[src/rtl/alu_pkg.sv]
// alu_pkg: opcodes, latency table and FSM states
// shared by the ALU scheduler and its control logic
package alu_pkg;

  localparam logic [2:0] OP_ADD = 3'd0;
  localparam logic [2:0] OP_SUB = 3'd1;
  localparam logic [2:0] OP_MUL = 3'd2;
  localparam logic [2:0] OP_DIV = 3'd3;
  localparam logic [2:0] OP_AND = 3'd4;
  localparam logic [2:0] OP_OR  = 3'd5;
  localparam logic [2:0] OP_XOR = 3'd6;
  localparam logic [2:0] OP_NOT = 3'd7;

  localparam logic [2:0] LAT_ONE = 3'd1;
  localparam logic [2:0] LAT_MUL = 3'd2;
  localparam logic [2:0] LAT_DIV = 3'd4;

  typedef enum logic [1:0] {
    IDLE,
    EXEC,
    DONE
  } state_t;

  // execution cycles the external ALU needs per opcode
  function automatic logic [2:0] lat(
    input logic [2:0] op
  );
    logic [2:0] l;
    l = LAT_ONE;
    unique case (op)
      OP_MUL:  l = LAT_MUL;
      OP_DIV:  l = LAT_DIV;
      default: l = LAT_ONE;
    endcase
    return l;
  endfunction

endpackage

[src/rtl/rr_arb2.sv]
// rr_arb2: two-way round-robin arbiter
// tie goes to the requester not granted last
module rr_arb2 (
  input  logic [1:0] valid,
  input  logic       last_grant,
  output logic [1:0] grant
);

  // one-hot grant; sole requester wins, ties alternate
  always_comb begin
    grant = 2'b00;
    unique case (1'b1)
      (valid == 2'b11): grant = last_grant ? 2'b01 : 2'b10;
      (valid == 2'b01): grant = 2'b01;
      (valid == 2'b10): grant = 2'b10;
      default:          grant = 2'b00;
    endcase
  end

endmodule

[src/rtl/alu_sched.sv]
// alu_sched: shares one external ALU between two
// requesters, multi-cycle ops, held response
module alu_sched
  import alu_pkg::*;
#(
  parameter int WIDTH = 8
) (
  input  logic             clk,
  input  logic             rst,
  input  logic             req0_valid,
  output logic             req0_ready,
  input  logic [2:0]       req0_op,
  input  logic [WIDTH-1:0] req0_a,
  input  logic [WIDTH-1:0] req0_b,
  input  logic             req1_valid,
  output logic             req1_ready,
  input  logic [2:0]       req1_op,
  input  logic [WIDTH-1:0] req1_a,
  input  logic [WIDTH-1:0] req1_b,
  output logic             rsp_valid,
  input  logic             rsp_ready,
  output logic             rsp_id,
  output logic [WIDTH-1:0] rsp_data,
  output logic [2:0]       alu_op,
  output logic [WIDTH-1:0] alu_a,
  output logic [WIDTH-1:0] alu_b,
  input  logic [WIDTH-1:0] alu_y,
  output logic             busy
);

  state_t           state;
  logic [1:0]       cnt;
  logic             last_grant;
  logic [2:0]       op_q;
  logic [WIDTH-1:0] a_q;
  logic [WIDTH-1:0] b_q;
  logic [WIDTH-1:0] data_q;
  logic             id_q;
  logic [1:0]       grant;
  logic             idle;
  logic             acc0;
  logic             acc1;
  logic [2:0]       op_sel;
  logic [2:0]       lat_m1;

  rr_arb2 u_arb (
    .valid      ({req1_valid, req0_valid}),
    .last_grant (last_grant),
    .grant      (grant)
  );

  assign idle       = (state == IDLE) && !rst;
  assign req0_ready = idle && grant[0];
  assign req1_ready = idle && grant[1];
  assign acc0       = req0_valid && req0_ready;
  assign acc1       = req1_valid && req1_ready;
  assign op_sel     = acc1 ? req1_op : req0_op;
  assign lat_m1     = lat(op_sel) - 3'd1;

  assign rsp_valid = (state == DONE);
  assign busy      = (state != IDLE);
  assign rsp_id    = id_q;
  assign rsp_data  = data_q;
  assign alu_op    = op_q;
  assign alu_a     = a_q;
  assign alu_b     = b_q;

  // accept, count down the ALU latency, hold result
  always_ff @(posedge clk) begin
    if (rst) begin
      state      <= IDLE;
      cnt        <= 2'd0;
      last_grant <= 1'b1;
      op_q       <= OP_ADD;
      a_q        <= '0;
      b_q        <= '0;
      data_q     <= '0;
      id_q       <= 1'b0;
    end else begin
      unique case (state)
        IDLE: begin
          if (acc0 || acc1) begin
            op_q       <= op_sel;
            a_q        <= acc1 ? req1_a : req0_a;
            b_q        <= acc1 ? req1_b : req0_b;
            id_q       <= acc1;
            last_grant <= acc1;
            cnt        <= lat_m1[1:0];
            state      <= EXEC;
          end
        end
        EXEC: begin
          if (cnt != 2'd0) begin
            cnt <= cnt - 2'd1;
          end else begin
            data_q <= alu_y;
            state  <= DONE;
          end
        end
        DONE: begin
          if (rsp_ready) state <= IDLE;
        end
        default: state <= IDLE;
      endcase
    end
  end

endmodule

[config.mk]
export PLATFORM = asap7
export DESIGN_NAME = alu_sched
export DESIGN_NICKNAME = d
export VERILOG_FILES = /design/src/rtl/alu_pkg.sv /design/src/rtl/rr_arb2.sv /design/src/rtl/alu_sched.sv
export SDC_FILE = /design/constraint.sdc
export NUM_CORES = 1
export LEC_CHECK = 0
export ABC_CLOCK_PERIOD_IN_PS = 395
export BUFFER_PORTS_ARGS = -buffer_cell BUFx2_ASAP7_75t_R
export CAP_MARGIN = 20
export CORE_UTILIZATION = 44
export CORNER = BC
export DETAILED_ROUTE_END_ITERATION = 6
export GPL_TIMING_DRIVEN = 0
export PLACE_DENSITY = 0.74
export SLEW_MARGIN = 20
export SYNTH_ARGS = -nofsm -noshare
export SYNTH_HDL_FRONTEND = slang
export SYNTH_SLANG_ARGS = --single-unit
export TNS_END_PERCENT = 5
[constraint.sdc]
# times in ps, capacitances in fF
create_clock -name clk -period 395 [get_ports clk]
set_input_delay 0 -clock clk [delete_from_list [all_inputs] [get_ports clk]]
set_output_delay 0 -clock clk [all_outputs]
set_load 2 [all_outputs]
==> metrics.md, run 1 <==
| Metric | Value |
|---|---|
| Result of the run | `finished, final reports clean` |
| Worst-case headroom to the max-slew limit | `83.03%` |
| Cell chain of the critical path | `NAND2x2 > NOR2x2 > NAND2x1 > BUFx3 > INVx1 > BUFx2` |
| Delay of the slowest cell on the worst path | `57 ps` |
| Synth Warn # | `1` |
| Number of detailed-route iterations in the first pass | `4` |
| Vert. Die Dim | `9.582 µm` |
| Setup Viol. Count Final | `0` |
| CTS tree | `done` |
| Max Cap Violations | `0` |
| Number of buffer and inverter instances along the worst setup path | `3` |
| Number of resized instances in the post-cts repair step | `0` |
| TritonCTS buffer count | `5` |
| Half-perimeter wire length after placement | `469.7 µm` |
| Proportion of layout cells with a drive suffix above 1 | `54.70%` |
| CP Class | `reg2out` |
| Clock Skews | `2.546 ps` |
| Final weighted congestion in routability-driven placement | `0.5201` |
| Instance count of the mapped netlist | `217` |
| Setup repair after global routing missed its margin | `no` |
| Fin Setup TNS | `0 ps` |
| Placeable Area | `54.72 µm²` |
| Adder and majority gate portion of the synthesized area | `0%` |
| Final routed DRC violation total | `0` |
| Share of synthesized flip-flops with an asynchronous set or reset | `0%` |
| Number of levels in the clock H-tree | `2` |
| Crit Path Max Fanout | `10` |
| Top Ports | `83` |
| Internal cell power | `0.0002713 W` |
| CTS Buffer Depth | `2` |
| Slowest cell on crit path | `DFFHQNx1` |
| Pleak | `21.87 nW` |
| Count of final max-slew check failures | `0` |
| Number of global-route vias before repair | `2472` |
| Slew at the pin closest to its max-slew limit | `54.30 ps` |
| Vias after detailed routing | `2470` |
| Flops & latches, synth | `33` |
| Number of standard-cell rows in the floorplan | `27` |
| Die area | `91.81 µm²` |
| Quantity of I/O buffers inserted on ports | `81` |
| Sequential fraction of design power | `39.9%` |
| Final global-route overflow total | `0` |
| Floorplan die width | `9.582 µm` |
| Layout Nets | `401` |
| Total track usage | `8.780%` |
| Clock root buffer | `BUFx2` |
| Clock input transition at the sequential cells of the worst setup and hold paths | `23 ps` |
| Dominant combinational cell family by area after synthesis | `compound AO/OA/AOI/OAI gates` |
| Latest clock arrival within the worst-skew pair | `37 ps` |
| Top library cells by usage in the layout, fill and taps aside | `BUFx2, AO21x1, INVx1` |
| Average instance area after synthesis | `0.1166 µm²` |
| Area growth from synthesis to final layout | `46.11%` |
| Max frequency | `4930 MHz` |
| Global-route wire length before repair | `1015 µm` |
| Flip-flop cell with the highest count after synthesis | `DFFHQNx1` |
| Largest net degree at the start of global routing | `11` |
| Minimum clock period after layout | `202.8 ps` |
| Compound-cell area share of the yosys netlist | `34.01%` |
| Vias per inst | `6.099` |
| Net count after synthesis | `268` |
| Average wire length per cell after detail routing | `1.575 µm` |
| Instance count after placement with tap cells included | `352` |
| Critical Path Sink Type | `output port` |
| Class of the tightest hold or removal check | `in2reg` |
| Initial detailed-routing violation count | `87` |
| Most frequent standard cell in the layout excluding fill and tap cells | `BUFx2` |
| Period utilization | `51.35%` |
| Required time worst endpoint | `395 ps` |
| Total number of clock tree sinks | `33` |
| Hold Violations, Final | `0` |
| Area fraction in and, or, nand and nor cells after synthesis | `15.79%` |
| Ant diodes | `0` |
| Final Instance Count excl. Fillers | `405` |
| Proportion of power drawn by the clock network | `25.7%` |
| Unique cell type count in the Yosys netlist | `21` |
| Peak supply drop | `0.002565 V` |
| Switching power of the nets | `0.0001106 W` |
| Number of nets with antenna violations after detailed routing | `0` |
| Critical path launch point type | `register` |
| Switching fraction of total power | `28.95%` |
| Final wirelength | `638 µm` |
| Xor and xnor fraction of the mapped netlist area | `0%` |
| Initial cell density of the core | `46.23%` |
| Cell area power density | `10330 mW/mm²` |
| Syn Std Cell Area | `25.30 µm²` |
| Share of the yosys chip area belonging to registers | `38.04%` |
| WP data arrival | `203 ps` |
| Gate power share | `34.4%` |
| Kind of cell with the highest combined delay on the critical path | `simple AND/OR/NAND/NOR gates` |
synthesized netlist by cell type (2+ instances only):
library cell,count,area share [%]
AO21x1,46,16
INVx1,38,6.6
DFFHQNx1,33,38
OA211x2,30,14
AND3x1,20,6.9
BUFx2,9,2.6
NAND2x1,8,2.8
BUFx3,7,2.4
OR3x1,6,2.1
OA21x2,4,1.6
AND2x2,3,1.0
NOR2x1,3,1.0
AO221x1,2,1.2
repair_timing:
item | CTS | global route
hold buffers | 42 | 3
hold endpoints to repair | 32 | 3
setup buffers | 0 | 0
layout make-up:
class	count	area, µm²
inverter	38	1.662
fill	336	17.76
multi-input combinational	129	12.60
buffer	17	1.414
clock buffer	8	0.9040
sequential	33	9.623
tap	54	1.575
timing repair buffer	126	9.185
logic make-up after synthesis:
group / after synthesis
AND/OR/NAND/NOR: 44
AO/OA/AOI/OAI: 85
flip-flops: 33
buffers and inverters: 55
registers in the layout, indices dropped and copies added, names as in the netlist:
name,cells
alu_a,8
alu_b,8
rsp_data,8
alu_op,3
cnt,2
state,2
last_grant,1
rsp_id,1
worst register-to-register path, delay by kind of cell, from the launching register on:
family	cells	stage delay [ps]
buffers and inverters	2	43
flip-flops	1	54
AND/OR/NAND/NOR	2	55
AO/OA/AOI/OAI	1	29
power groups by stage:
stage	clock, W	combinational [W]	sequential, W
finish	0.0000983	0.000131	0.000152
global route	0.000104	0.000137	0.000153
CTS	0.0000994	0.000131	0.000152
detailed placement	0	0.000121	0.000157
global placement	0	0.000121	0.000157
floorplan	0	0.0000878	0.000157
layer usage:
metal	up-vias	GRT usage [%]	wire length (µm)
M7	-	0	0
M6	0	0	0
M5	0	4.621	54
M3	151	17.62	300
M1	1012	-	-
M2	1249	17.05	219
M4	58	3.741	63
path summary, 6_finish.rpt:
check                 start           to  slack [ps]  cells after the start
hold / removal    rsp_ready     state[1]           2                      5
setup reg to reg   state[0]  rsp_data[5]         208                      5
setup / recovery   state[1]   req1_ready         192                      6
hold reg to reg      rsp_id       rsp_id          43                      2
per-stage QoR:
stage | utilization (%) | hold slack [ps] | area, µm² | setup slack (ps) | total power [W]
2_1_floorplan | - | 7.685 | 25.30 | 218.6 | 0.0002444
3_3_place_gp | 59.90 | 9.833 | 32.78 | 207.1 | 0.0002778
3_5_place_dp | 59.90 | 10.00 | 32.78 | 208.2 | 0.0002785
4_1_cts | 67.15 | 0.4928 | 36.74 | 191.8 | 0.0003825
5_1_grt | 67.55 | 0.03496 | 36.96 | 182.6 | 0.0003938
6_report | 67.55 | 1.625 | 36.96 | 192.2 | 0.0003819
Power figures use the tool's default switching activity.
==> inputs of run 2 (changes only) <==
--- a/config.mk
+++ b/config.mk
@@ -5,7 +5,7 @@
 export SDC_FILE = /design/constraint.sdc
 export NUM_CORES = 1
 export LEC_CHECK = 0
-export ABC_CLOCK_PERIOD_IN_PS = 395
+export ABC_CLOCK_PERIOD_IN_PS = 210
 export BUFFER_PORTS_ARGS = -buffer_cell BUFx2_ASAP7_75t_R
 export CAP_MARGIN = 20
 export CORE_UTILIZATION = 44
==> constraint.sdc (replaced) <==
# times in ps, capacitances in fF
create_clock -name clk -period 210 [get_ports clk]
set_input_delay 0 -clock clk [delete_from_list [all_inputs] [get_ports clk]]
set_output_delay 0 -clock clk [all_outputs]
set_load 2 [all_outputs]
==> metrics.md, run 2 (synthesis gave the netlist of run 1 again) <==
| Metric | Value |
|---|---|
| Result of the run | `finished, final reports clean` |
| Depth of the worst register-to-register path | `5` |
| Total number of clock tree sinks | `33` |
| TritonCTS buffer count | `5` |
| Final wirelength | `637 µm` |
| Largest net degree at the start of global routing | `11` |
| Period utilization | `94.56%` |
| Hold Violations, Final | `0` |
| M3 layer wire length in the routed design | `299 µm` |
| Reg-to-reg critical path startpoint | `state[0]` |
| Setup Viol. Count Final | `0` |
| Global-route wire length before repair | `1015 µm` |
| Class of the tightest hold or removal check | `in2reg` |
| Initial detailed-routing violation count | `87` |
| Area growth from synthesis to final layout | `46.17%` |
| Vias after detailed routing | `2461` |
| Required time worst endpoint | `210 ps` |
| Max frequency | `5036 MHz` |
| Cell depth of the worst hold path | `4` |
| Initial cell density of the core | `46.23%` |
| CTS Buffer Depth | `2` |
| Vert. Die Dim | `9.582 µm` |
| Quantity of I/O buffers inserted on ports | `81` |
| CP Class | `reg2out` |
| Final core utilization | `67.57%` |
| Pleak | `21.91 nW` |
| Half-perimeter wire length after placement | `469.7 µm` |
| Vias per inst | `6.077` |
| Number of detailed-route iterations in the first pass | `4` |
| Clock Skews | `2.536 ps` |
| Final routed DRC violation total | `0` |
| Worst-case headroom to the max-slew limit | `83.03%` |
| Critical path launch point type | `register` |
| Top library cells by usage in the layout, fill and taps aside | `BUFx2, AO21x1, INVx1` |
| Critical Path Sink Type | `output port` |
| Latest clock arrival within the worst-skew pair | `37 ps` |
| Floorplan die width | `9.582 µm` |
| Top Ports | `83` |
| CTS tree | `done` |
| Placeable Area | `54.72 µm²` |
| Proportion of layout cells with a drive suffix above 1 | `54.99%` |
| Crit Path Max Fanout | `10` |
| Worst setup slack after layout | `11.42 ps` |
| Hold Startpoint | `req1_b[6]` |
| Layout Nets | `401` |
| M2 Wirelength | `219 µm` |
| Max Cap Violations | `0` |
| Peak supply drop | `0.004826 V` |
| Slew at the pin closest to its max-slew limit | `54.30 ps` |
| Terminating pin of the worst hold path | `alu_b[6]` |
| M4 WL post-DR | `63 µm` |
| Total track usage | `8.780%` |
| Setup slack at placement | `23.19 ps` |
| Most frequent standard cell in the layout excluding fill and tap cells | `BUFx2` |
| Number of levels in the clock H-tree | `2` |
| Endpoint of the lowest-slack register-to-register path | `rsp_data[5]` |
| Final global-route overflow total | `0` |
| Number of standard-cell rows in the floorplan | `27` |
| Ant diodes | `0` |
| Die area | `91.81 µm²` |
| Clock input transition at the sequential cells of the worst setup and hold paths | `24 ps` |
| Average wire length per cell after detail routing | `1.573 µm` |
| Cell area power density | `19430 mW/mm²` |
| Minimum clock period after layout | `198.6 ps` |
| WP data arrival | `199 ps` |
| Number of global-route vias before repair | `2472` |
| Final weighted congestion in routability-driven placement | `0.5201` |
| Count of final max-slew check failures | `0` |
| Area after DPL | `32.78 µm²` |
| Reg-to-reg slack, setup | `23 ps` |
| Setup repair after global routing missed its margin | `no` |
| Clock root buffer | `BUFx2` |
| Final instance area | `36.97 µm²` |
| Number of nets with antenna violations after detailed routing | `0` |
| Fin Setup TNS | `0 ps` |
| Count of fill cells added during filler insertion | `335` |
## run 2: cell types whose count changed in the layout (fill, tap and decap cells not counted)
cell      delta
DFFHQNx1     -1
DFFHQNx2     +1
## run 2: cell type report
cell class | count | area, µm² | area share (%)
flip-flops and latches | 33 | 9.637 | 26.06
well taps | 54 | 1.575 | 4.259
repair buffers | 126 | 9.185 | 24.84
inverters | 38 | 1.662 | 4.495
clock buffers | 8 | 0.9040 | 2.445
multi-input cells | 129 | 12.60 | 34.07
plain buffers | 17 | 1.414 | 3.825
## run 2: worst max-delay path by stage
stage	from	end	slack [ps]	cells past startpoint
floorplan	state[1]	alu_a[7]	34	6
global placement	state[0]	rsp_data[6]	22	5
detailed placement	state[0]	rsp_data[6]	23	5
CTS	state[1]	req1_ready	7	6
global route	state[1]	req1_ready	2	6
finish	state[1]	req1_ready	11	6
## run 2: repair_timing
item                                    4_1_cts  5_1_grt
hold buffers                                 42        3
endpoints found under the setup margin        0        1
gates resized for setup                       0        1
endpoints found under the hold margin        32        3
setup buffers                                 0        0
## run 2: per-layer routing
layer	global-route usage (%)	vias up	share of wire (%)
M1	-	1012	-
M2	17.05	1238	34
M3	17.62	153	47
M4	3.741	58	9.9
M5	4.621	0	8.5
M6	0	0	0
M7	0	-	0
## run 2: report_power, final
part           internal, W  total (W)  switching [W]
sequential        0.000274   0.000287      0.0000123
clock             0.000102   0.000185      0.0000829
combinational     0.000134   0.000247       0.000113
## run 2: through the flow
step	hold slack, ps	total power (W)	instances
after floorplan	7.685	0.0004598	217
after global placement	9.833	0.0005224	352
after detailed placement	10.00	0.0005238	352
after CTS	0.4928	0.0007194	402
after global routing	0.03496	0.0007409	405
final	1.760	0.0007186	405
## run 2: worst max-delay path, stage by stage (launching register included)
cell and delay (ps):
DFFHQNx2 56, NAND2x2 21, NOR2x2 14, NAND2x1 20, BUFx3 24, INVx1 7, BUFx2 16
==> inputs of run 3 (changes only) <==
--- a/config.mk
+++ b/config.mk
@@ -8,11 +8,12 @@
 export ABC_CLOCK_PERIOD_IN_PS = 210
 export BUFFER_PORTS_ARGS = -buffer_cell BUFx2_ASAP7_75t_R
 export CAP_MARGIN = 20
-export CORE_UTILIZATION = 44
+export CORE_ASPECT_RATIO = 1.2
+export CORE_UTILIZATION = 49
 export CORNER = BC
 export DETAILED_ROUTE_END_ITERATION = 6
 export GPL_TIMING_DRIVEN = 0
-export PLACE_DENSITY = 0.74
+export PLACE_DENSITY = 0.81
 export SLEW_MARGIN = 20
 export SYNTH_ARGS = -nofsm -noshare
 export SYNTH_HDL_FRONTEND = slang
==> metrics.md, run 3 (synthesis gave the netlist of run 1 again) <==
| Metric | Value |
|---|---|
| Required time worst endpoint | `210 ps` |
| Max frequency | `5037 MHz` |
| Vias after detailed routing | `2408` |
| Crit Path Max Fanout | `10` |
| Most frequent standard cell in the layout excluding fill and tap cells | `BUFx2` |
| Initial detailed-routing violation count | `36` |
| Top library cells by usage in the layout, fill and taps aside | `BUFx2, AO21x1, INVx1` |
| Combined area of the multi-input logic cells | `12.60 µm²` |
| Clock root buffer | `BUFx2` |
| Final global-route overflow total | `0` |
| CTS tree | `done` |
| Critical path launch point type | `register` |
| Setup fix buffers added after clock tree synthesis | `0` |
| Number of standard-cell rows in the floorplan | `28` |
| Final routed DRC violation total | `0` |
| Proportion of power drawn by the clock network | `25.5%` |
| Number of nets with antenna violations after detailed routing | `0` |
| Final wirelength | `615 µm` |
| CP Class | `reg2out` |
| Setup repair after global routing missed its margin | `no` |
| Layout Nets | `399` |
| Quantity of I/O buffers inserted on ports | `81` |
| Initial cell density of the core | `51.64%` |
| Proportion of layout cells with a drive suffix above 1 | `54.73%` |
| Fin Setup TNS | `0 ps` |
| Sequential fraction of design power | `40.2%` |
| Count of fill cells added during filler insertion | `287` |
| Result of the run | `finished, final reports clean` |
| Average wire length per cell after detail routing | `1.519 µm` |
| Number of levels in the clock H-tree | `2` |
| Clock Skews | `2.350 ps` |
| Pleak | `21.82 nW` |
| Worst-case headroom to the max-slew limit | `83.75%` |
| Hold Violations, Final | `0` |
| Number of detailed-route iterations in the first pass | `3` |
| Slew at the pin closest to its max-slew limit | `51.99 ps` |
| Cell chain of the critical path | `NAND2x2 > NOR2x2 > NAND2x1 > BUFx3 > INVx1 > BUFx2` |
| Area growth from synthesis to final layout | `45.82%` |
| Top Ports | `83` |
| Critical Path Sink Type | `output port` |
| Instance count after placement with tap cells included | `354` |
| WP data arrival | `199 ps` |
| Total track usage | `9.185%` |
| Final Instance Count excl. Fillers | `405` |
| Final core utilization | `75.30%` |
| Vias per inst | `5.946` |
| Largest net degree at the start of global routing | `11` |
| Clock input transition at the sequential cells of the worst setup and hold paths | `24 ps` |
| Placeable Area | `48.99 µm²` |
| Gate power share | `34.3%` |
| Internal cell power | `0.0005099 W` |
| Class of the tightest hold or removal check | `in2reg` |
| Number of global-route vias before repair | `2415` |
| Delay of the slowest cell on the worst path | `56 ps` |
| Seq. cell area | `9.637 µm²` |
| Global-route wire length before repair | `1011 µm` |
| Die area | `84.49 µm²` |
| Final weighted congestion in routability-driven placement | `0.4972` |
| Total number of clock tree sinks | `33` |
| Latest clock arrival within the worst-skew pair | `37 ps` |
| Switching power of the nets | `0.0002038 W` |
| Kind of cell with the highest combined delay on the critical path | `flip-flops` |
| Cell area power density | `19350 mW/mm²` |
| Count of final max-slew check failures | `0` |
| Floorplan die width | `8.559 µm` |
| Half-perimeter wire length after placement | `467.4 µm` |
| Slowest cell on crit path | `DFFHQNx2` |
| Max Cap Violations | `0` |
| CTS Buffer Depth | `2` |
| Period utilization | `94.53%` |
| Minimum clock period after layout | `198.5 ps` |
| Vert. Die Dim | `9.871 µm` |
| Switching fraction of total power | `28.56%` |
| Peak supply drop | `0.003618 V` |
| Ant diodes | `0` |
| Number of buffer and inverter instances along the worst setup path | `3` |
| Setup Viol. Count Final | `0` |
| TritonCTS buffer count | `5` |
[run 3: changes by cell type in the layout (fill, tap and decap cells not counted)]
cell   before  now
BUFx2     141  139
[run 3: path summary, 6_finish.rpt]
check,from,to,slack [ps],depth (start not counted)
max,state[1],req1_ready,11,6
min,req1_a[7],alu_a[7],1,4
max reg2reg,state[0],rsp_data[2],25,5
min reg2reg,rsp_id,rsp_id,43,2
[run 3: metal layers]
| layer | part of all wire (%) | up-vias | track usage, % | routed length (µm) |
|---|---|---|---|---|
| M2 | 35 | 1202 | 17.13 | 213 |
| M5 | 9.1 | 0 | 5.488 | 56 |
| M1 | - | 1008 | - | - |
| M6 | 0 | 0 | 0 | 0 |
| M3 | 48 | 139 | 19.03 | 295 |
| M4 | 8.0 | 59 | 3.269 | 49 |
| M7 | 0 | - | 0 | 0 |
[run 3: power groups by stage]
stage | logic, W | registers (W) | clock network, W
floorplan | 0.000165 | 0.000295 | 0
global placement | 0.000226 | 0.000296 | 0
detailed placement | 0.000227 | 0.000296 | 0
CTS | 0.000245 | 0.000287 | 0.000183
global route | 0.000257 | 0.000288 | 0.000190
finish | 0.000245 | 0.000287 | 0.000182
[run 3: stage by stage]
step | cell area [µm²] | hold slack (ps) | total power (W) | worst slack (ps)
after floorplan | 25.30 | 7.685 | 0.0004598 | 33.56
after global placement | 32.83 | 9.737 | 0.0005214 | 23.47
after detailed placement | 32.83 | 9.723 | 0.0005232 | 23.08
after CTS | 36.80 | 0.5926 | 0.0007152 | 7.203
after global routing | 36.89 | 0.009714 | 0.0007347 | 3.104
final | 36.89 | 1.144 | 0.0007137 | 11.48
[run 3: tightest hold or removal path, cell delays in order]
cell and delay, ps:
BUFx2 10, AND3x1 10, AO21x1 11, OA211x2 21
[run 3: final cells by class]
| class | count | area share [%] |
|---|---|---|
| inverter | 38 | 4.506 |
| buffer | 17 | 3.834 |
| multi-input combinational | 129 | 34.15 |
| clock buffer | 8 | 2.451 |
| sequential | 33 | 26.13 |
| timing repair buffer | 124 | 24.51 |
| tap | 56 | 4.427 |
[run 3: repair_timing]
| action | in CTS | in global routing |
|---|---|---|
| hold buffers | 42 | 1 |
| endpoints found under the hold margin | 32 | 1 |
| gates resized for setup | 0 | 1 |
| setup endpoints to repair | 0 | 1 |
